--- config.mk ---
export PLATFORM = asap7
export DESIGN_NAME = otter_id_stage
export DESIGN_NICKNAME = d
export VERILOG_FILES = /design/src/rtl/otter_pkg.sv /design/src/rtl/otter_ctrl_decode.sv /design/src/rtl/otter_id_stage.sv
export SDC_FILE = /design/constraint.sdc
export NUM_CORES = 1
export LEC_CHECK = 0
export ABC_AREA = 1
export BUFFER_PORTS_ARGS = -buffer_cell BUFx4_ASAP7_75t_R
export CAP_MARGIN = 0
export CORE_MARGIN = 1
export CORE_UTILIZATION = 40
export CORNER = TC
export DETAILED_ROUTE_END_ITERATION = 16
export GPL_TIMING_DRIVEN = 0
export PLACE_DENSITY = 0.66
export SKIP_LAST_GASP = 1
export SYNTH_ARGS = -nofsm -noshare
export SYNTH_HDL_FRONTEND = slang
export SYNTH_SLANG_ARGS = --single-unit
--- constraint.sdc ---
# times in ps, capacitances in fF
create_clock -name clk -period 420 [get_ports clk]
set_input_delay 21 -clock clk [delete_from_list [all_inputs] [get_ports clk]]
set_output_delay 21 -clock clk [all_outputs]
set_load 10 [all_outputs]
--- src/rtl/otter_pkg.sv ---
// otter_pkg: shared OTTER decode definitions.
// Contents: opcode and funct7 constants, ALU_FUN / SRCA / SRCB / WR_SEL
// encodings, the ctrl_t control bundle and the ID-stage state type.
package otter_pkg;

  localparam int unsigned IR_W   = 32;
  localparam int unsigned REG_W  = 5;
  localparam int unsigned ALU_W  = 4;
  localparam int unsigned SRCB_W = 2;
  localparam int unsigned WSEL_W = 2;

  // Major opcodes
  localparam logic [6:0] OPC_LUI    = 7'b0110111;
  localparam logic [6:0] OPC_AUIPC  = 7'b0010111;
  localparam logic [6:0] OPC_JAL    = 7'b1101111;
  localparam logic [6:0] OPC_JALR   = 7'b1100111;
  localparam logic [6:0] OPC_BRANCH = 7'b1100011;
  localparam logic [6:0] OPC_LOAD   = 7'b0000011;
  localparam logic [6:0] OPC_STORE  = 7'b0100011;
  localparam logic [6:0] OPC_OP_IMM = 7'b0010011;
  localparam logic [6:0] OPC_OP     = 7'b0110011;

  // R-type funct7 values
  localparam logic [6:0] F7_BASE   = 7'b0000000;
  localparam logic [6:0] F7_ALT    = 7'b0100000;
  localparam logic [6:0] F7_MULDIV = 7'b0000001;

  localparam logic [ALU_W-1:0] ALU_ADD = 4'b0000;
  localparam logic [ALU_W-1:0] ALU_LUI = 4'b1001;

  localparam logic SRCA_RS1  = 1'b0;
  localparam logic SRCA_UIMM = 1'b1;

  localparam logic [SRCB_W-1:0] SRCB_RS2  = 2'b00;
  localparam logic [SRCB_W-1:0] SRCB_IIMM = 2'b01;
  localparam logic [SRCB_W-1:0] SRCB_SIMM = 2'b10;
  localparam logic [SRCB_W-1:0] SRCB_PC   = 2'b11;

  localparam logic [WSEL_W-1:0] WSEL_PC4 = 2'b00;
  localparam logic [WSEL_W-1:0] WSEL_MEM = 2'b10;
  localparam logic [WSEL_W-1:0] WSEL_ALU = 2'b11;

  typedef struct packed {
    logic [ALU_W-1:0]  alu_fun;
    logic              alu_srca;
    logic [SRCB_W-1:0] alu_srcb;
    logic [WSEL_W-1:0] rf_wr_sel;
    logic              reg_write;
    logic              mem_we2;
    logic              mem_rden2;
    logic              branch;
    logic              jump;
    logic              mdu;
    logic              illegal;
  } ctrl_t;

  typedef enum logic {
    S_EMPTY = 1'b0,
    S_FULL  = 1'b1
  } id_state_t;

endpackage

--- src/rtl/otter_ctrl_decode.sv ---
// otter_ctrl_decode: combinational RV32I instruction -> ctrl_t decoder.
// Ports: ir (instruction word) in; ctrl (control bundle), rs1/rs2/rd
// (register address fields), rs1_used/rs2_used (operand-use flags) out.
// Macro OTTER_M_EXT_EN: when defined, R-type funct7=0000001 decodes as a
// legal multiply/divide op with mdu=1; otherwise it is illegal.
module otter_ctrl_decode
  import otter_pkg::*;
(
  input  logic [IR_W-1:0]  ir,
  output ctrl_t            ctrl,
  output logic [REG_W-1:0] rs1,
  output logic [REG_W-1:0] rs2,
  output logic [REG_W-1:0] rd,
  output logic             rs1_used,
  output logic             rs2_used
);

  logic [6:0] opcode;
  logic [2:0] funct3;
  logic [6:0] funct7;

  assign opcode = ir[6:0];
  assign funct3 = ir[14:12];
  assign funct7 = ir[31:25];
  assign rs1    = ir[19:15];
  assign rs2    = ir[24:20];
  assign rd     = ir[11:7];

  // Opcode decode, then illegal encodings drop all side-effecting flags
  always_comb begin
    ctrl     = '0;
    rs1_used = 1'b0;
    rs2_used = 1'b0;
    case (opcode)
      OPC_AUIPC: begin
        ctrl.alu_srca  = SRCA_UIMM;
        ctrl.alu_srcb  = SRCB_PC;
        ctrl.rf_wr_sel = WSEL_ALU;
        ctrl.reg_write = 1'b1;
      end
      OPC_LUI: begin
        ctrl.alu_fun   = ALU_LUI;
        ctrl.alu_srca  = SRCA_UIMM;
        ctrl.rf_wr_sel = WSEL_ALU;
        ctrl.reg_write = 1'b1;
      end
      OPC_JAL: begin
        ctrl.jump      = 1'b1;
        ctrl.rf_wr_sel = WSEL_PC4;
        ctrl.reg_write = 1'b1;
      end
      OPC_JALR: begin
        ctrl.jump      = 1'b1;
        ctrl.rf_wr_sel = WSEL_PC4;
        ctrl.reg_write = 1'b1;
        rs1_used       = 1'b1;
      end
      OPC_LOAD: begin
        ctrl.alu_srcb  = SRCB_IIMM;
        ctrl.rf_wr_sel = WSEL_MEM;
        ctrl.reg_write = 1'b1;
        ctrl.mem_rden2 = 1'b1;
        rs1_used       = 1'b1;
      end
      OPC_STORE: begin
        ctrl.alu_srcb = SRCB_SIMM;
        ctrl.mem_we2  = 1'b1;
        rs1_used      = 1'b1;
        rs2_used      = 1'b1;
      end
      OPC_OP_IMM: begin
        ctrl.alu_srcb  = SRCB_IIMM;
        ctrl.rf_wr_sel = WSEL_ALU;
        ctrl.reg_write = 1'b1;
        // Only the shift-right pair needs IR[30] to pick SRL vs SRA
        ctrl.alu_fun   = (funct3 == 3'b101) ? {ir[30], funct3} : {1'b0, funct3};
        rs1_used       = 1'b1;
      end
      OPC_OP: begin
        ctrl.rf_wr_sel = WSEL_ALU;
        ctrl.reg_write = 1'b1;
        ctrl.alu_fun   = {ir[30], funct3};
        rs1_used       = 1'b1;
        rs2_used       = 1'b1;
        ctrl.illegal   = 1'b1;
        if (funct7 == F7_BASE || funct7 == F7_ALT) begin
          ctrl.illegal = 1'b0;
        end
`ifdef OTTER_M_EXT_EN
        if (funct7 == F7_MULDIV) begin
          ctrl.illegal = 1'b0;
          ctrl.mdu     = 1'b1;
          ctrl.alu_fun = {1'b0, funct3};
        end
`endif
      end
      OPC_BRANCH: begin
        ctrl.branch = 1'b1;
        rs1_used    = 1'b1;
        rs2_used    = 1'b1;
      end
      default: begin
        ctrl.illegal = 1'b1;
      end
    endcase

    if (ctrl.illegal) begin
      ctrl.reg_write = 1'b0;
      ctrl.mem_we2   = 1'b0;
      ctrl.mem_rden2 = 1'b0;
      ctrl.branch    = 1'b0;
      ctrl.jump      = 1'b0;
      ctrl.mdu       = 1'b0;
    end
  end

endmodule

--- src/rtl/otter_id_stage.sv ---
// otter_id_stage: registered instruction-decode stage (ID/EX register).
// Ports: clk, rst_n (async active-low); fetch side if_valid/if_ready/
// if_ir/if_pc; flush (redirect); execute side ex_ready/ex_valid and the
// registered ex_* fields; stall_cnt (saturating load-use bubble count).
// Macro OTTER_M_EXT_EN: enables legal decode of RV32M (ex_mdu); without it
// ex_mdu is always 0.
module otter_id_stage
  import otter_pkg::*;
#(
  parameter int unsigned XLEN  = 32,
  parameter int unsigned CNT_W = 16
) (
  input  logic              clk,
  input  logic              rst_n,
  input  logic              if_valid,
  output logic              if_ready,
  input  logic [IR_W-1:0]   if_ir,
  input  logic [XLEN-1:0]   if_pc,
  input  logic              flush,
  input  logic              ex_ready,
  output logic              ex_valid,
  output logic [XLEN-1:0]   ex_pc,
  output logic [IR_W-1:0]   ex_ir,
  output logic [REG_W-1:0]  ex_rs1,
  output logic [REG_W-1:0]  ex_rs2,
  output logic [REG_W-1:0]  ex_rd,
  output logic [ALU_W-1:0]  ex_alu_fun,
  output logic              ex_alu_srca,
  output logic [SRCB_W-1:0] ex_alu_srcb,
  output logic [WSEL_W-1:0] ex_rf_wr_sel,
  output logic              ex_reg_write,
  output logic              ex_mem_we2,
  output logic              ex_mem_rden2,
  output logic              ex_branch,
  output logic              ex_jump,
  output logic              ex_mdu,
  output logic              ex_illegal,
  output logic [CNT_W-1:0]  stall_cnt
);

  ctrl_t            dec_ctrl;
  logic [REG_W-1:0] dec_rs1;
  logic [REG_W-1:0] dec_rs2;
  logic [REG_W-1:0] dec_rd;
  logic             rs1_used;
  logic             rs2_used;

  id_state_t state;
  ctrl_t     ex_ctrl;

  logic load_in_ex;
  logic hazard;
  logic accept;
  logic load;
  logic clear;

  otter_ctrl_decode u_decode (
    .ir       (if_ir),
    .ctrl     (dec_ctrl),
    .rs1      (dec_rs1),
    .rs2      (dec_rs2),
    .rd       (dec_rd),
    .rs1_used (rs1_used),
    .rs2_used (rs2_used)
  );

  assign ex_valid = (state == S_FULL);

  // Load leaving EX this cycle whose result the incoming instruction needs
  assign load_in_ex = ex_valid & ex_ready & ex_ctrl.mem_rden2 & (ex_rd != '0);
  assign hazard     = if_valid & load_in_ex &
                      ((rs1_used & (dec_rs1 == ex_rd)) | (rs2_used & (dec_rs2 == ex_rd)));

  // Gated by rst_n so fetch sees no acceptance while in reset
  assign if_ready = rst_n & ~flush & ~hazard & (~ex_valid | ex_ready);
  assign accept   = if_valid & if_ready;

  // Register action: flush/bubble clear, accept loads, stalled FULL holds
  always_comb begin
    load  = 1'b0;
    clear = 1'b0;
    if (flush || hazard) begin
      clear = 1'b1;
    end else if (accept) begin
      load = 1'b1;
    end else if (!ex_valid || ex_ready) begin
      clear = 1'b1;
    end
  end

  // ID/EX register, occupancy state and stall counter
  always_ff @(posedge clk or negedge rst_n) begin
    if (!rst_n) begin
      state     <= S_EMPTY;
      ex_pc     <= '0;
      ex_ir     <= '0;
      ex_rs1    <= '0;
      ex_rs2    <= '0;
      ex_rd     <= '0;
      ex_ctrl   <= '0;
      stall_cnt <= '0;
    end else begin
      if (clear) begin
        state   <= S_EMPTY;
        ex_pc   <= '0;
        ex_ir   <= '0;
        ex_rs1  <= '0;
        ex_rs2  <= '0;
        ex_rd   <= '0;
        ex_ctrl <= '0;
      end else if (load) begin
        state   <= S_FULL;
        ex_pc   <= if_pc;
        ex_ir   <= if_ir;
        ex_rs1  <= dec_rs1;
        ex_rs2  <= dec_rs2;
        ex_rd   <= dec_rd;
        ex_ctrl <= dec_ctrl;
      end
      // A flush overrides the hazard, so that bubble is not counted
      if (hazard && !flush && (stall_cnt != '1)) begin
        stall_cnt <= stall_cnt + CNT_W'(1);
      end
    end
  end

  assign ex_alu_fun   = ex_ctrl.alu_fun;
  assign ex_alu_srca  = ex_ctrl.alu_srca;
  assign ex_alu_srcb  = ex_ctrl.alu_srcb;
  assign ex_rf_wr_sel = ex_ctrl.rf_wr_sel;
  assign ex_reg_write = ex_ctrl.reg_write;
  assign ex_mem_we2   = ex_ctrl.mem_we2;
  assign ex_mem_rden2 = ex_ctrl.mem_rden2;
  assign ex_branch    = ex_ctrl.branch;
  assign ex_jump      = ex_ctrl.jump;
  assign ex_mdu       = ex_ctrl.mdu;
  assign ex_illegal   = ex_ctrl.illegal;

endmodule

--- asap7_excerpts/config.mk ---
# Some lines of asap7/config.mk
# A value set with ?= is a default, which the design's own settings replace.
export DONT_USE_CELLS          = *x1p*_ASAP7* *xp*_ASAP7*
export DONT_USE_CELLS          += SDF* ICG*
export IO_PLACER_H             ?= M4
export IO_PLACER_V             ?= M5
export PLACE_DENSITY ?= 0.60
export MIN_ROUTING_LAYER       ?= M2
export MIN_CLK_ROUTING_LAYER   ?= M4
export MAX_ROUTING_LAYER       ?= M7
--- asap7_excerpts/tech.lef ---
# Some lines of asap7/lef/asap7_tech_1x_201209.lef
LAYER M2
  TYPE ROUTING ;
  DIRECTION HORIZONTAL ;
  WIDTH 0.018 ;
  PITCH 0.045 0.036 ;
END M2
LAYER M3
  TYPE ROUTING ;
  DIRECTION VERTICAL ;
  PITCH 0.036 ;
  WIDTH 0.018 ;
END M3
LAYER M4
  TYPE ROUTING ;
  DIRECTION HORIZONTAL ;
  PITCH 0.048 ;
  WIDTH 0.024 ;
END M4
LAYER M5
  TYPE ROUTING ;
  DIRECTION VERTICAL ;
  PITCH 0.048 ;
  WIDTH 0.024 ;
END M5
LAYER M6
  TYPE ROUTING ;
  DIRECTION HORIZONTAL ;
  PITCH 0.064 ;
  WIDTH 0.032 ;
END M6
LAYER M7
  TYPE ROUTING ;
  DIRECTION VERTICAL ;
  PITCH 0.064 ;
  WIDTH 0.032 ;
  TYPE ROUTING ;
  DIRECTION VERTICAL ;
END M7
# Some lines of asap7/lef/asap7sc7p5t_28_R_1x_220121a.lef
SITE asap7sc7p5t
  CLASS CORE ;
  SIZE 0.054 BY 0.270 ;
END asap7sc7p5t
--- asap7_excerpts/setRC.tcl ---
# Some lines of asap7/setRC.tcl
# kohm/um and fF/um, for estimates until the routed wires are extracted.
set_layer_rc -layer M2 -resistance 4.62311E-02 -capacitance 1.84542E-01
set_layer_rc -layer M3 -resistance 3.63251E-02 -capacitance 1.53955E-01
set_layer_rc -layer M4 -resistance 2.03083E-02 -capacitance 1.89434E-01
set_layer_rc -layer M5 -resistance 1.93005E-02 -capacitance 1.71593E-01
set_layer_rc -layer M6 -resistance 1.18619E-02 -capacitance 1.76146E-01
set_layer_rc -layer M7 -resistance 1.25311E-02 -capacitance 1.47030E-01
set_wire_rc -signal -resistance 3.23151E-02 -capacitance 1.73323E-01
set_wire_rc -clock -resistance 5.13971E-02 -capacitance 1.44549E-01
--- asap7_excerpts/cells.lib ---
/* Parts of the Liberty data used for synthesis and timing (excerpt, values as in the source).
   Cells: for some kinds of gate, the type with the most instances after synthesis (run 1). Some
   cells of the worst setup path after layout (run 1) are included. Delay tables are given for some
   arcs of that path. The other tables are samples, cut to their first index points. All files have
   the units and conditions of the first. Other cells, attributes and tables are omitted. */
/* asap7/lib/NLDM/asap7sc7p5t_INVBUF_RVT_TT_nldm_220122.lib.gz */
library (asap7sc7p5t_INVBUF_RVT_TT_nldm_211120) {
  delay_model : table_lookup;
  capacitive_load_unit (1,ff);
  leakage_power_unit : "1pW";
  time_unit : "1ps";
  voltage_unit : "1V";
  input_threshold_pct_fall : 50;
  input_threshold_pct_rise : 50;
  nom_temperature : 25;
  nom_voltage : 0.7;
  output_threshold_pct_fall : 50;
  output_threshold_pct_rise : 50;
  slew_lower_threshold_pct_fall : 10;
  slew_lower_threshold_pct_rise : 10;
  slew_upper_threshold_pct_fall : 90;
  slew_upper_threshold_pct_rise : 90;
  operating_conditions (PVT_0P7V_25C) {
    process : 1;
    temperature : 25;
    voltage : 0.7;
  }
  lu_table_template (delay_template_7x7_x1) {
    variable_1 : input_net_transition;
    variable_2 : total_output_net_capacitance;
  }
  cell (BUFx6f_ASAP7_75t_R) {
    area : 0.1458;
    pin (Y) {
      direction : output;
      function : "A";
      timing () {
        related_pin : "A";
        timing_sense : positive_unate;
        timing_type : combinational;
        cell_fall (delay_template_7x7_x1) {
          index_1 ("5, 10, 20, 40, 80, 160, 320");
          index_2 ("2.88, 5.76, 11.52, 23.04, 46.08, 92.16, 184.32");
          values ( \
            "15.8558, 18.1043, 21.8641, 28.5753, 41.4033, 66.7055, 117.228", \
            "17.6858, 19.9362, 23.7036, 30.4251, 43.2495, 68.5685, 119.083", \
            "21.2604, 23.4789, 27.2467, 33.9522, 46.7578, 72.028, 122.543", \
            "27.2737, 29.6023, 33.501, 40.2615, 53.0502, 78.4474, 128.971", \
            "35.5785, 38.1133, 42.1747, 49.1103, 61.9839, 87.2891, 137.748", \
            "46.8189, 49.6562, 54.0969, 61.3466, 74.2953, 99.6163, 150.213", \
            "62.2754, 65.5446, 70.569, 78.3292, 91.6669, 116.761, 167" \
          );
        }
      }
    }
    pin (A) {
      direction : input;
      capacitance : 1.20287;
    }
  }
  cell (INVx1_ASAP7_75t_R) {
    area : 0.04374;
    leakage_power () {
      value : 51.1588;
    }
    pin (Y) {
      direction : output;
      function : "!A";
    }
    pin (A) {
      direction : input;
      capacitance : 0.619928;
    }
  }
}
/* asap7/lib/NLDM/asap7sc7p5t_OA_RVT_TT_nldm_211120.lib.gz */
library (asap7sc7p5t_OA_RVT_TT_nldm_211120) {
  lu_table_template (delay_template_7x7_x1) {
    variable_1 : input_net_transition;
    variable_2 : total_output_net_capacitance;
  }
  cell (OA21x2_ASAP7_75t_R) {
    area : 0.10206;
    pin (Y) {
      direction : output;
      function : "(A1 * B) + (A2 * B)";
      timing () {
        related_pin : "A1";
        timing_sense : positive_unate;
        timing_type : combinational;
        cell_fall (delay_template_7x7_x1) {
          index_1 ("5, 10, 20, 40, 80, 160, 320");
          index_2 ("1.44, 2.88, 5.76, 11.52, 23.04, 46.08, 92.16");
          values ( \
            "23.8591, 27.3456, 33.0815, 43.1277, 62.1637, 99.7438, 174.61", \
            "25.1168, 28.5936, 34.3381, 44.4101, 63.4601, 101.034, 175.903", \
            "27.6404, 31.1131, 36.8611, 46.9376, 66.0017, 103.549, 178.44", \
            "32.2388, 35.7356, 41.5246, 51.5884, 70.4543, 108.009, 182.874", \
            "39.1001, 42.8197, 48.804, 59.0562, 78.017, 115.582, 190.418", \
            "49.133, 53.105, 59.41, 69.9982, 89.3092, 126.96, 201.885", \
            "63.2581, 67.6833, 74.4906, 85.5832, 104.962, 142.539, 217.486" \
          );
        }
      }
    }
    pin (A1) {
      direction : input;
      capacitance : 0.554684;
    }
    pin (A2) {
      direction : input;
      capacitance : 0.584891;
    }
    pin (B) {
      direction : input;
      capacitance : 0.572654;
    }
  }
}
/* asap7/lib/NLDM/asap7sc7p5t_SEQ_RVT_TT_nldm_220123.lib */
library (asap7sc7p5t_SEQ_RVT_TT_nldm_220123) {
  power_lut_template (passive_power_template_7x1) {
    variable_1 : input_transition_time;
  }
  cell (DFFASRHQNx1_ASAP7_75t_R) {
    area : 0.37908;
    leakage_power () {
      value : 288.555;
    }
    pin (QN) {
      direction : output;
      function : "IQN";
    }
    pin (CLK) {
      direction : input;
      capacitance : 0.462899;
      internal_power () {
        when : "(!D * !RESETN * !SETN * !QN)";
        rise_power (passive_power_template_7x1) {
          index_1 ("5, 10");
          values ( \
            "0.267014, 0.264108" \
          );
        }
      }
    }
    pin (D) {
      direction : input;
      capacitance : 0.561679;
    }
    pin (RESETN) {
      direction : input;
      capacitance : 0.73979;
    }
    pin (SETN) {
      direction : input;
      capacitance : 1.07945;
    }
    ff (IQN,IQNN) {
      clear : "!SETN";
      clocked_on : "CLK";
      next_state : "!D";
      preset : "!RESETN";
    }
  }
}
/* asap7/lib/NLDM/asap7sc7p5t_SIMPLE_RVT_TT_nldm_211120.lib.gz */
library (asap7sc7p5t_SIMPLE_RVT_TT_nldm_211120) {
  lu_table_template (delay_template_7x7_x1) {
    variable_1 : input_net_transition;
    variable_2 : total_output_net_capacitance;
  }
  cell (NOR2x1_ASAP7_75t_R) {
    area : 0.08748;
    leakage_power () {
      value : 82.0628;
    }
    pin (Y) {
      direction : output;
      function : "(!A * !B)";
    }
    pin (A) {
      direction : input;
      capacitance : 1.00136;
    }
    pin (B) {
      direction : input;
      capacitance : 1.01718;
    }
  }
  cell (NOR2x2_ASAP7_75t_R) {
    area : 0.1458;
    pin (Y) {
      direction : output;
      function : "(!A * !B)";
      timing () {
        related_pin : "A";
        timing_sense : negative_unate;
        timing_type : combinational;
        cell_fall (delay_template_7x7_x1) {
          index_1 ("5, 10, 20, 40, 80, 160, 320");
          index_2 ("1.44, 2.88, 5.76, 11.52, 23.04, 46.08, 92.16");
          values ( \
            "8.76278, 11.2455, 16.0231, 25.4734, 44.2764, 81.7924, 156.787", \
            "10.4477, 12.9059, 17.7242, 27.2258, 45.9804, 83.4659, 158.431", \
            "13.5865, 16.426, 21.2654, 30.7164, 49.3939, 86.9304, 161.945", \
            "18.053, 21.9103, 27.9938, 37.7915, 56.8479, 94.0475, 168.771", \
            "24.284, 29.2631, 37.7358, 50.7992, 71.1425, 108.77, 183.167", \
            "32.8852, 39.7277, 51.1371, 69.0059, 96.1744, 137.75, 212.391", \
            "44.9719, 53.9471, 69.1675, 93.7369, 130.099, 186.405, 269.296" \
          );
        }
      }
    }
    pin (A) {
      direction : input;
      capacitance : 1.93079;
    }
    pin (B) {
      direction : input;
      capacitance : 2.05083;
    }
  }
}
Yosys cells after proc, flatten, opt, wreduce, memory -nomap -nowiden
Cells that the tools add are included.
Word-level totals
  word-level logic and storage cells: 99
  output and inout port bits: 113
  bits in registers: 112
  input bits: 69
Cells by class
  add/sub/neg operators: 1
  multiplexer cells: 33
  equality and inequality tests: 14
  reductions and logical operators: 17
  bitwise logic cells: 16
Operator list (number)
  32-bit 2-to-1 mux: 4
  16-bit 2-to-1 mux: 2
  5-bit 2-to-1 mux: 6
  7-bit by 6-bit == test with 1-bit output, second input constant: 4
  7-bit == test, second input constant: 3
  16-bit by 1-bit adder with 16-bit output, second input constant: 1
  16-bit != test, second input constant: 1
  1-bit 2-to-1 mux: 15
  7-bit by 5-bit == test with 1-bit output, second input constant: 2
  4-bit one-hot mux with 3 select lines: 1
  1-bit AND: 11
  5-bit == test: 2
  3-bit one-hot mux with 3 select lines: 1
  8-bit OR reduction: 1
  7-bit by 2-bit == test with 1-bit output, second input constant: 1
  7-bit logical NOT: 1
  6-bit 2-to-1 mux: 1
  2-bit one-hot mux with 3 select lines: 1
  2-bit OR reduction: 3
  6-bit OR reduction: 1
  5-bit nonzero test: 1
  4-bit 2-to-1 mux: 1
  4-bit OR reduction: 1
  3-bit == test, second input constant: 1
  other kinds (8): 15

Logic depth before layout (Yosys ltp)
Gate-level depths: netlist (run 1).
  depth in word-level cells: 14
  gate-level depth with buffers: 12
  mapped depth without buffers: 11

By module
From an unflattened synthesis (run 1), not the netlist that was laid out.
Unflattened totals
  cell total of the unflattened synthesis: 627
  area, all modules: 87.086 µm²
Modules (own cells, without submodules)
  otter_id_stage: cells each 555, seq. area each 42.457 µm², times used 1, area each 80.540 µm²
  otter_ctrl_decode: cells each 72, seq. area each 0.000 µm², times used 1, area each 6.546 µm²

Worst setup path after synthesis (run 1)
Ideal clock, no wire load.
  kind: register -> register
  start: register, netlist name ex_ir[8]
  end: register state (netlist: ex_valid)
  arrival time: 322.8 ps
  clock period less this slack: 351.4 ps
  setup slack: 68.6 ps
  buffers on the path: 1
  cell stages (with the launch flop): 9
  required time: 391.4 ps
  library setup time: 28.6 ps
  cells stage by stage: DFFASRHQNx1 INVx1 OR4x1 OA21x2 OAI21x1 AND4x2 INVx2 BUFx6f NAND2x1
RTL lines
  end signal: assignment: RTL line otter_id_stage.sv:94  | state <= S_EMPTY;
  end signal: assignment: RTL line otter_id_stage.sv:104  | state <= S_EMPTY;
  end signal: assignment: RTL line otter_id_stage.sv:112  | state <= S_FULL;
  end: declaration: RTL line otter_id_stage.sv:48  | id_state_t state;

Final worst setup path (run 1)
  start: register stall_cnt[0]
  end: register stall_cnt[8]
Between the ends
  longest elaborated chain between the ends: 2
  elaborated cells between the ends (all ways): 3
  those cells by class: 1 x add/sub; 1 x eq/ne; 1 x reduce/logical
Ends and longest elaborated chain
  start: declaration: RTL line otter_id_stage.sv:38  | output logic [CNT_W-1:0] stall_cnt
  start signal: assignment: RTL line otter_id_stage.sv:122  | stall_cnt <= stall_cnt + CNT_W'(1);
  parallel branches: the longest is 2 deep, another holds 16-bit by 1-bit adder with 16-bit output
Parallel ways; which one is timed is not known.
A chain may end at the register's enable or synchronous reset.

The excerpt's cells in the synthesized netlist (run 1)
Cells by type
  INVx1: number 108, total area 4.724 µm²
  DFFASRHQNx1: number 96, total area 36.392 µm²
  NOR2x1: number 91, total area 7.961 µm²
  BUFx6f: number 7, total area 1.021 µm²
  NOR2x2: number 6, total area 0.875 µm²
  OA21x2: number 4, total area 0.408 µm²
  other types (32): number 197, total area 22.424 µm²
  all cells: number 509, total area 73.804 µm²

Slew, load and delay along the final worst setup path (run 1)
Extracted parasitics: loads include the wires, and delays are computed at the effective capacitance, not at the whole load.
Launch
  kind: register -> register
  clock arrival at the launching flip-flop: 66.2 ps
Arcs
  DFFASRHQNx1: pins CLK to QN, edges rise to rise, input wire delay 0.0 ps, input slew 29.3 ps, fanout 4, load capacitance 4.53 fF, arc delay 80.5 ps
  NOR2x2: pins A to Y, edges rise to fall, input wire delay 0.4 ps, input slew 55.3 ps, fanout 3, load capacitance 4.60 fF, arc delay 28.7 ps
  NAND3x2: pins A to Y, edges fall to rise, input wire delay 0.4 ps, input slew 31.4 ps, fanout 3, load capacitance 3.52 fF, arc delay 23.2 ps
  NOR3x1: pins A to Y, edges rise to fall, input wire delay 0.2 ps, input slew 29.0 ps, fanout 3, load capacitance 3.21 fF, arc delay 24.9 ps
  NAND3x1: pins A to Y, edges fall to rise, input wire delay 0.4 ps, input slew 37.3 ps, fanout 3, load capacitance 4.56 fF, arc delay 36.9 ps
  NOR3x2: pins A to Y, edges rise to fall, input wire delay 0.3 ps, input slew 54.0 ps, fanout 7, load capacitance 7.88 fF, arc delay 34.6 ps
  NAND2x2: pins B to Y, edges fall to rise, input wire delay 1.1 ps, input slew 44.6 ps, fanout 4, load capacitance 4.29 fF, arc delay 27.2 ps
  NAND2x2: pins B to Y, edges rise to fall, input wire delay 0.5 ps, input slew 31.7 ps, fanout 5, load capacitance 5.76 fF, arc delay 20.9 ps
  BUFx6f: pins A to Y, edges fall to fall, input wire delay 0.3 ps, input slew 26.3 ps, fanout 10, load capacitance 11.83 fF, arc delay 28.3 ps
  OA21x2: pins A1 to Y, edges fall to fall, input wire delay 1.2 ps, input slew 20.3 ps, fanout 1, load capacitance 2.30 fF, arc delay 29.7 ps
  NOR2x2: pins B to Y, edges fall to rise, input wire delay 0.3 ps, input slew 15.1 ps, fanout 1, load capacitance 0.59 fF, arc delay 9.2 ps
End of the path
  arrival time: 415.6 ps
  required time: 468.4 ps
  setup slack: 52.8 ps

==> results of run 1 <==
layout make-up:
cell class | instances | area (µm²)
multi-input cells | 263 | 29.0
plain buffers | 36 | 3.31
tie cells | 97 | 4.24
fillers | 934 | 72.7
repair buffers | 307 | 27.6
flip-flops and latches | 96 | 36.4
inverters | 112 | 4.97
clock inverters | 3 | 0.262
clock buffers | 13 | 1.57
well taps | 100 | 2.92
repair_timing:
action,4_1_cts,5_1_grt
endpoints found under the hold margin,80,0
resized for setup,0,0
hold buffers,129,0
setup endpoints to repair,0,0
per-layer routing:
metal,vias up,track usage
M1,2263,-
M4,111,0.0277
M3,365,0.177
M6,0,0
M7,-,0
M5,0,0.0352
M2,3049,0.194
logic make-up (layout without fill, tap and decap cells):
logic type | count (synthesis) | after routing | synth area share
xor gates and xnor gates | 18 | 18 | 0.0391
other | 2 | 97 | 0.00119
AOI/OAI and AO/OA | 97 | 97 | 0.151
buffers and inverters | 148 | 471 | 0.112
and+or+nand+nor | 148 | 148 | 0.203
DFF | 96 | 96 | 0.493
final timing paths:
path | end | depth (start not counted) | slack, ps
max reg2reg | stall_cnt[8] | 10 | 53
min reg2reg | ex_ir[4] | 1 | 57
min in group clk | ex_ir[2] | 3 | 5
max | stall_cnt[8] | 10 | 53
max in group asynchronous | ex_pc[20] | 2 | 348
min | stall_cnt[10] | 2 | 4
layout by cell type (no fill, tap or decap), drive strengths merged:
cell type and count:
AND2 4, AND3 8, AND4 4, AND5 2, AO21 61, AO31 6, AO32 1, AOI21 5
BUF 356, DFFASRHQN 96, INV 115, NAND2 19, NAND3 9, NOR2 97, NOR3 3, OA21 4
OA211 1, OAI21 5, OAI22 14, OR2 1, OR4 1, TIEHI 96, TIELO 1, XNOR2 8
XOR2 10
critical path, delay by kind of cell, from the launching register on:
family          cells  cell delay (ps)
compound gates      1               30
buf+inv             1               28
flops               1               81
simple gates        8              206
through the flow:
stage	power, mW	hold slack, ps	worst slack, ps
detailed placement	0.276	52.1	56.4
finish	0.456	3.64	52.8
CTS	0.459	3.39	50.6
global route	0.472	2.61	38.7
floorplan	0.235	-0.163	68.6
global placement	0.276	52.2	60.0
power groups by stage:
stage | clock network [mW] | logic, mW | registers [mW]
floorplan | 0 | 0.0613 | 0.174
finish | 0.165 | 0.122 | 0.169
detailed placement | 0 | 0.102 | 0.175
global placement | 0 | 0.101 | 0.175
CTS | 0.168 | 0.122 | 0.169
global route | 0.176 | 0.127 | 0.169
registers in the layout, indices dropped and copies added, names as in the netlist:
name and count:
ex_ir 32, ex_pc 32, stall_cnt 16, ex_alu_fun 4
ex_alu_srcb 2, ex_rf_wr_sel 2, ex_alu_srca 1, ex_branch 1
ex_illegal 1, ex_jump 1, ex_mem_rden2 1, ex_mem_we2 1
ex_reg_write 1, ex_valid 1
==> results.md, run 1 <==
* Worst path required time at ~470 ps
* Wire length on M3 at 835 µm
* Vias at approximately 5,800
* Initial core utilization at 0.403
* Seq/Total Area, Yosys at 0.493
* Ys flop type: DFFASRHQNx1
* Post-synth cell types at 38
* Final setup TNS at 0 ps
* Rows at 50
* Leakage at 95.6 nW
* GR Util All Layers at 0.0884
* Critical path, cell by cell: NOR2x2 > NAND3x2 > NOR3x1 > NAND3x1 > NOR3x2 > NAND2x2 > NAND2x2 > BUFx6f > OA21x2 > NOR2x2
* Number of global-route vias before repair at ~5,900
* DIE HEIGHT at 15.6 µm
* Final critical-path share of the clock period at 0.874
* Int Pwr at 0.291 mW
* Slowest-stage cell, CP: DFFASRHQNx1
* Ys async rst share at 1.00
* Cell taking the most area after synthesis: DFFASRHQNx1
* Post-route cell area at roughly 110 µm²
* Routed WL at ~1.7 mm
* Synth top area share at 0.493
* Die area at ~240 µm²
* Final Hold Vio Count at 0
* Synthesis-stage register bit count at 96
* TritonCTS clock tree: done
* Vias per cell at 5.64
* Top-count cell post-synth: INVx1
* Antenna Cells at 0
* Type of origin of the critical path: flop
* Fmax at 2720 MHz
* Sw Ratio at 0.361
* Clock share of power at 0.362
* CP arrival at between 400 and 500 ps
* Post-layout util at 0.603
* Clock skew at a little under 5 ps
* Gate Count Post-Synth at just over 500
* Crit end category: flop
* Area growth, synth to finish at 49.4%
* Pwr Density at approximately 4100 nW/µm²
* Yosys warns at 1
* Die Wd at between 15 and 20 µm
* Combinational share of power at 0.267
* Final slew viol count at 0
* Nets at 991
* CTS Buf Count at 9
* Fraction of layout cells with a size suffix above 1 at 0.487
* Top layer in use: M5
* Critical path class: reg -> reg
* Wire length on M2 at ~630 µm
* Largest net degree at the start of global routing at 98
* Postcts setup bufs at 0
* H-tree levels at 3
* Crit path from: stall_cnt[0]
* Crit path max fanout at 10
* Buffers added on ports at between 150 and 200
* Minimum clock period at roughly 370 ps
* Reg clk slew, reported paths at just under 30 ps
* First-pass GRT wire length at roughly 2.8 mm
* Syn avg cell area at ~0.14 µm²
* RSZ-0062 raised after global routing: false
* Detailed router's first-iteration violation count at 82
* Top cells by area, synth: DFFASRHQNx1, NOR2x1, INVx1
* Status: complete, no violations
* I/O pins at 182
* # setup viols final at 0
* Antenna Nets Post-Route at 0
* Slew Limit Headroom at 0.212
* Core footprint at about 180 µm²
* Critical path's largest stage delay at 81 ps
* DRT Pass-1 Iters at 3
* Residual DRC count at 0
* Placed inst area at slightly below 100 µm²
* Cells after DPL at roughly 880
* Sequential share of power at 0.371
* Clock tree sinks at 96
* GR Overflow Total at 0
* HP Class: in -> async
* RR Startpoint: stall_cnt[0]
* M4 wire len at about 160 µm
* Clock tree buffer depth at 2
* Gpl congestion at ~0.56
* Measured slew at the worst slew-check pin at between 200 and 300 ps
* Root buf cell: BUFx4
* Final HPWL DP at between 1 and 1.5 mm
* Drt wl/cell at about 1.7 µm
* Cell Count, Final, Fillers Out at roughly 1,000
* Peak VDD IR at 0.00157 V
* Clock Latency Late Sink at around 66 ps
* Net switching power at 0.165 mW
* Cell Area, Synth at 73.8 µm²
* Top cells by count, synth: INVx1, DFFASRHQNx1, NOR2x1
* Max Cap Viol at 0
Power figures use the tool's default switching activity.
==> run 2: changes to the inputs <==
- CORE_MARGIN: 1 -> not set
- clock period: 420 -> 410 ps (I/O delays scaled with it)
==> results.md, run 2 (same netlist as run 1, synthesis figures left out) <==
* Final setup TNS at 0 ps
* Die area at 243 µm²
* Antenna Cells at 0
* Placed inst area at between 90 and 100 µm²
* Vias per cell at between 5 and 6
* Buffers added on ports at 178
* Antenna Nets Post-Route at 0
* Leakage at 95.6 nW
* HP Class: in -> async
* Post-layout util at 0.602
* Clock Latency Late Sink at around 66 ps
* Status: complete, no violations
* Detailed router's first-iteration violation count at 84
* Nets at between 900 and 1,000
* Largest registers: ex_ir: 32 flops, ex_pc: 32 flops, stall_cnt: 16 flops
* Largest net degree at the start of global routing at just under 100
* TritonCTS clock tree: done
* Rows at 50
* Final critical-path share of the clock period at 0.895
* I/O pins at around 180
* Clock skew at between 4 and 5 ps
* Gpl congestion at around 0.56
* RSZ-0062 raised after global routing: false
* Pre-CTS setup slack at approximately 46 ps
* First-pass GRT wire length at 2.79 mm
* Min setup slack post-route at between 40 and 50 ps
* CTS Buf Count at 9
* Post-route cell area at about 110 µm²
* Crit path max fanout at 10
* Cell Count, Final, Fillers Out at between 1,000 and 1,500
* Reg clk slew, reported paths at slightly below 30 ps
* Residual DRC count at 0
* Final slew viol count at 0
* GR Util All Layers at 0.0884
* Final HPWL DP at between 1 and 1.5 mm
* Fmax at approximately 2700 MHz
* Commonest non-fill, non-tap cell in the layout: BUFx4
* Clock tree sinks at 96
* Peak VDD IR at between 0.0015 and 0.002 V
* Pwr Density at 4230 nW/µm²
* Die Wd at roughly 16 µm
* Minimum clock period at roughly 370 ps
* Postcts setup bufs at 0
* Routed WL at between 1.5 and 2 mm
* Cells after DPL at roughly 900
* Worst path required time at 458 ps
* Clock tree buffer depth at 2
* Post-CTS resize count at 0
* DRT Pass-1 Iters at 3
* Type of origin of the critical path: flop
* Drt wl/cell at approximately 1.7 µm
* Vias at between 5,000 and 6,000
* CP arrival at 415 ps
* Final Hold Vio Count at 0
* Commonest non-fill, non-tap cells in the layout: BUFx4, BUFx2, INVx1, DFFASRHQNx1, TIEHIx1
* Measured slew at the worst slew-check pin at 253 ps
* GR Overflow Total at 0
* Fraction of layout cells with a size suffix above 1 at 0.486
* Max Cap Viol at 0
* Critical path class: reg -> reg
* Number of fill cells at 935
* Core footprint at roughly 180 µm²
* # setup viols final at 0
* Root buf cell: BUFx4
* DIE HEIGHT at around 16 µm
* H-tree levels at 3
* Area growth, synth to finish at 49.3%
* Pwr Total at 0.466 mW
* Crit end category: flop
* Worst hold slack at between 2 and 2.5 ps
* Number of global-route vias before repair at 5,877
* Initial core utilization at 0.403
* Slew Limit Headroom at 0.209
run 2: cell count changes in the layout (fill, tap and decap cells not counted):
cell   change
BUFx2      -1
run 2: report_power, final:
part / internal, mW / switching (mW)
sequential: 0.169 / 0.00468
clock: 0.0743 / 0.0944
combinational: 0.0553 / 0.0690
run 2: layer usage:
metal  vias to the layer above  wire, µm  global-route usage
M7                           -         0                   0
M6                           0         0                   0
M5                           0        92              0.0352
M4                         115       158              0.0279
M3                         367       832               0.177
M2                        3023       629               0.193
M1                        2261         -                   -
run 2: area by class of cell:
| type | instances | area [µm²] | area share |
|---|---|---|---|
| plain buffers | 36 | 3.31 | 0.0300 |
| multi-input cells | 263 | 29.0 | 0.264 |
| inverters | 112 | 4.97 | 0.0451 |
| flip-flops and latches | 96 | 36.4 | 0.330 |
| clock inverters | 3 | 0.262 | 0.00238 |
| repair buffers | 306 | 27.5 | 0.250 |
| well taps | 100 | 2.92 | 0.0265 |
| tie cells | 97 | 4.24 | 0.0385 |
| clock buffers | 13 | 1.57 | 0.0143 |
run 2: path summary, 6_finish.rpt:
kind / from / endpoint / slack [ps] / cells past startpoint
worst max-delay path: stall_cnt[0] / stall_cnt[8] / 43 / 10
worst min-delay path: rst_n / stall_cnt[10] / 2 / 2
worst max register to register: stall_cnt[0] / stall_cnt[8] / 43 / 10
worst min register to register: ex_ir[4] / ex_ir[4] / 57 / 1
max in group asynchronous: rst_n / ex_pc[20] / 339 / 2
min in group clk: if_ir[2] / ex_ir[2] / 5 / 3
run 2: critical path, cell delays in order (launching register included):
cell and delay, ps:
DFFASRHQNx1 80, NOR2x2 29, NAND3x2 23, NOR3x1 25
NAND3x1 37, NOR3x2 35, NAND2x2 27, NAND2x2 21
BUFx6f 28, OA21x2 30, NOR2x2 9
run 2: repair_timing:
item	4_1_cts	5_1_grt
endpoints found under the hold margin	80	0
endpoints found under the setup margin	0	0
hold buffers	128	0
==> run 3: changes to the inputs <==
- GPL_TIMING_DRIVEN: 0 -> not set
- clock period: 410 -> 440 ps (I/O delays scaled with it)
==> results.md, run 3 (same netlist as run 1, synthesis figures left out) <==
* HP Class: in -> reg
* Final slew viol count at 0
* Clock Latency Late Sink at 66 ps
* Wire length on M2 at about 630 µm
* Drt wl/cell at ~1.7 µm
* H-tree levels at 3
* M4 wire len at about 160 µm
* Vias at 5,725
* Critical path class: reg -> reg
* Fmax at between 2000 and 3000 MHz
* M3 Track Usage GR at 0.176
* R2R setup slack at 49 ps
* Pwr Density at about 3900 nW/µm²
* Status: complete, no violations
* Clock tree sinks at 96
* Critical path, cell by cell: XNOR2x2 > NOR2x1 > NAND3x1 > NOR2x1 > OAI21x1 > AND4x2 > INVx2 > NAND2x1
* Cells after DPL at around 860
* Antenna Cells at 0
* Final Hold Vio Count at 0
* Peak VDD IR at roughly 0.0015 V
* Leakage at ~92 nW
* Die Wd at about 16 µm
* Number of global-route vias before repair at just under 6,000
* Initial core utilization at 0.403
* CP bufs+invs at 1
* Post-layout util at 0.591
* Sequential share of power at 0.378
* Buffers added on ports at 180
* Clock share of power at 0.356
* Int Pwr at between 0.2 and 0.3 mW
* Core footprint at 183 µm²
* Wire length on M3 at between 800 and 900 µm
* Placed inst area at between 90 and 100 µm²
* Net switching power at approximately 0.16 mW
* Slowest-stage cell, CP: AND4x2
* Largest net degree at the start of global routing at 72
* Rows at 50
* Most Crowded Layer GR: M2
* First-pass GRT wire length at 2.78 mm
* Measured slew at the worst slew-check pin at 219 ps
* M2 usage at 0.197
* CP arrival at 436 ps
* Vias per cell at 5.71
* Final critical-path share of the clock period at 0.888
* Area growth, synth to finish at 46.6%
* Worst path required time at roughly 500 ps
* Cell Count, Final, Fillers Out at roughly 1,000
* Final setup TNS at 0 ps
* Clock tree buffer depth at 2
* Nets at ~970
* DRT Pass-1 Iters at 4
* Largest registers: ex_ir: 32 flops, ex_pc: 32 flops, stall_cnt: 16 flops
* Root buf cell: BUFx4
* Die area at 243 µm²
* Post-CTS resize count at 0
* Final HPWL DP at 1.29 mm
* RSZ-0062 raised after global routing: false
* I/O pins at 182
* Detailed router's first-iteration violation count at between 100 and 150
* Crit path max fanout at 22
* TritonCTS clock tree: done
* DIE HEIGHT at 15.6 µm
* # setup viols final at 0
* Postcts setup bufs at 0
* Residual DRC count at 0
* Reg clk slew, reported paths at around 30 ps
* GR Util All Layers at 0.0879
* Type of origin of the critical path: flop
* GR Overflow Total at 0
* Antenna Nets Post-Route at 0
* Gpl congestion at ~0.54
* Fraction of layout cells with a size suffix above 1 at 0.473
* Critical path's largest stage delay at 87 ps
* CTS Buf Count at 9
* Minimum clock period at between 300 and 400 ps
* Commonest non-fill, non-tap cells in the layout: BUFx4, BUFx2, INVx1, DFFASRHQNx1, TIEHIx1
* CP delay by family, top: simple AND/OR/NAND/NOR gates
* Max Cap Viol at 0
* Combinational share of power at 0.266
* Slew Limit Headroom at 0.317
* Post-route cell area at around 110 µm²
* Clock skew at around 4.6 ps
* Sw Ratio at 0.375
* M4 usage at 0.0253
* Routed WL at approximately 1.7 mm
* Number of fill cells at approximately 940
* Worst path most repeated cell: NOR2x1
* Crit end category: flop
* Commonest non-fill, non-tap cell in the layout: BUFx4
run 3: tightest hold or removal path: cells and delay by family:
kind	cells	cell delay (ps)
buffers and inverters	2	43
AO/OA/AOI/OAI	1	25
run 3: routing by layer:
layer | vias up | share of wire
M1 | 2216 | -
M2 | 3036 | 0.37
M3 | 356 | 0.48
M4 | 117 | 0.093
M5 | 0 | 0.053
M6 | 0 | 0
M7 | - | 0
run 3: final cells by class:
cell class | count | area, µm² | share of cell area
tap | 100 | 2.92 | 0.0269
clock buffer | 11 | 1.30 | 0.0120
inverter | 112 | 4.97 | 0.0459
sequential | 96 | 36.4 | 0.336
tie | 97 | 4.24 | 0.0392
clock inverter | 5 | 0.467 | 0.00431
timing repair buffer | 319 | 28.9 | 0.267
multi-input combinational | 263 | 29.0 | 0.268
run 3: worst paths after layout:
| check | startpoint | endpoint | cells after the start |
|---|---|---|---|
| worst max-delay path | ex_ir[11] | ex_valid | 8 |
| worst min-delay path | if_ir[2] | ex_ir[2] | 3 |
| worst max register to register | ex_ir[11] | ex_valid | 8 |
| worst min register to register | ex_illegal | ex_illegal | 1 |
| max in group asynchronous | rst_n | ex_ir[2] | 3 |
| min in group asynchronous | rst_n | stall_cnt[10] | 3 |
run 3: power by group through the flow:
stage | Clock, mW | Sequential [mW] | Combinational, mW
6_report | 0.152 | 0.161 | 0.114
5_1_grt | 0.162 | 0.162 | 0.118
4_1_cts | 0.155 | 0.161 | 0.113
3_5_place_dp | 0 | 0.167 | 0.0946
3_3_place_gp | 0 | 0.167 | 0.0942
2_1_floorplan | 0 | 0.166 | 0.0585
run 3: stage by stage:
step | power (mW) | worst slack, ps | hold WS, ps
floorplan | 0.225 | 88.6 | 0.837
global placement | 0.261 | 52.9 | 36.3
detailed placement | 0.261 | 49.7 | 36.1
CTS | 0.430 | 46.6 | 0.0871
global route | 0.442 | 33.4 | 0.0687
finish | 0.427 | 49.4 | 3.87
run 3: repair_timing:
item,in CTS,in global routing
setup endpoints to repair,0,0
endpoints found under the hold margin,96,3
hold buffers,126,3
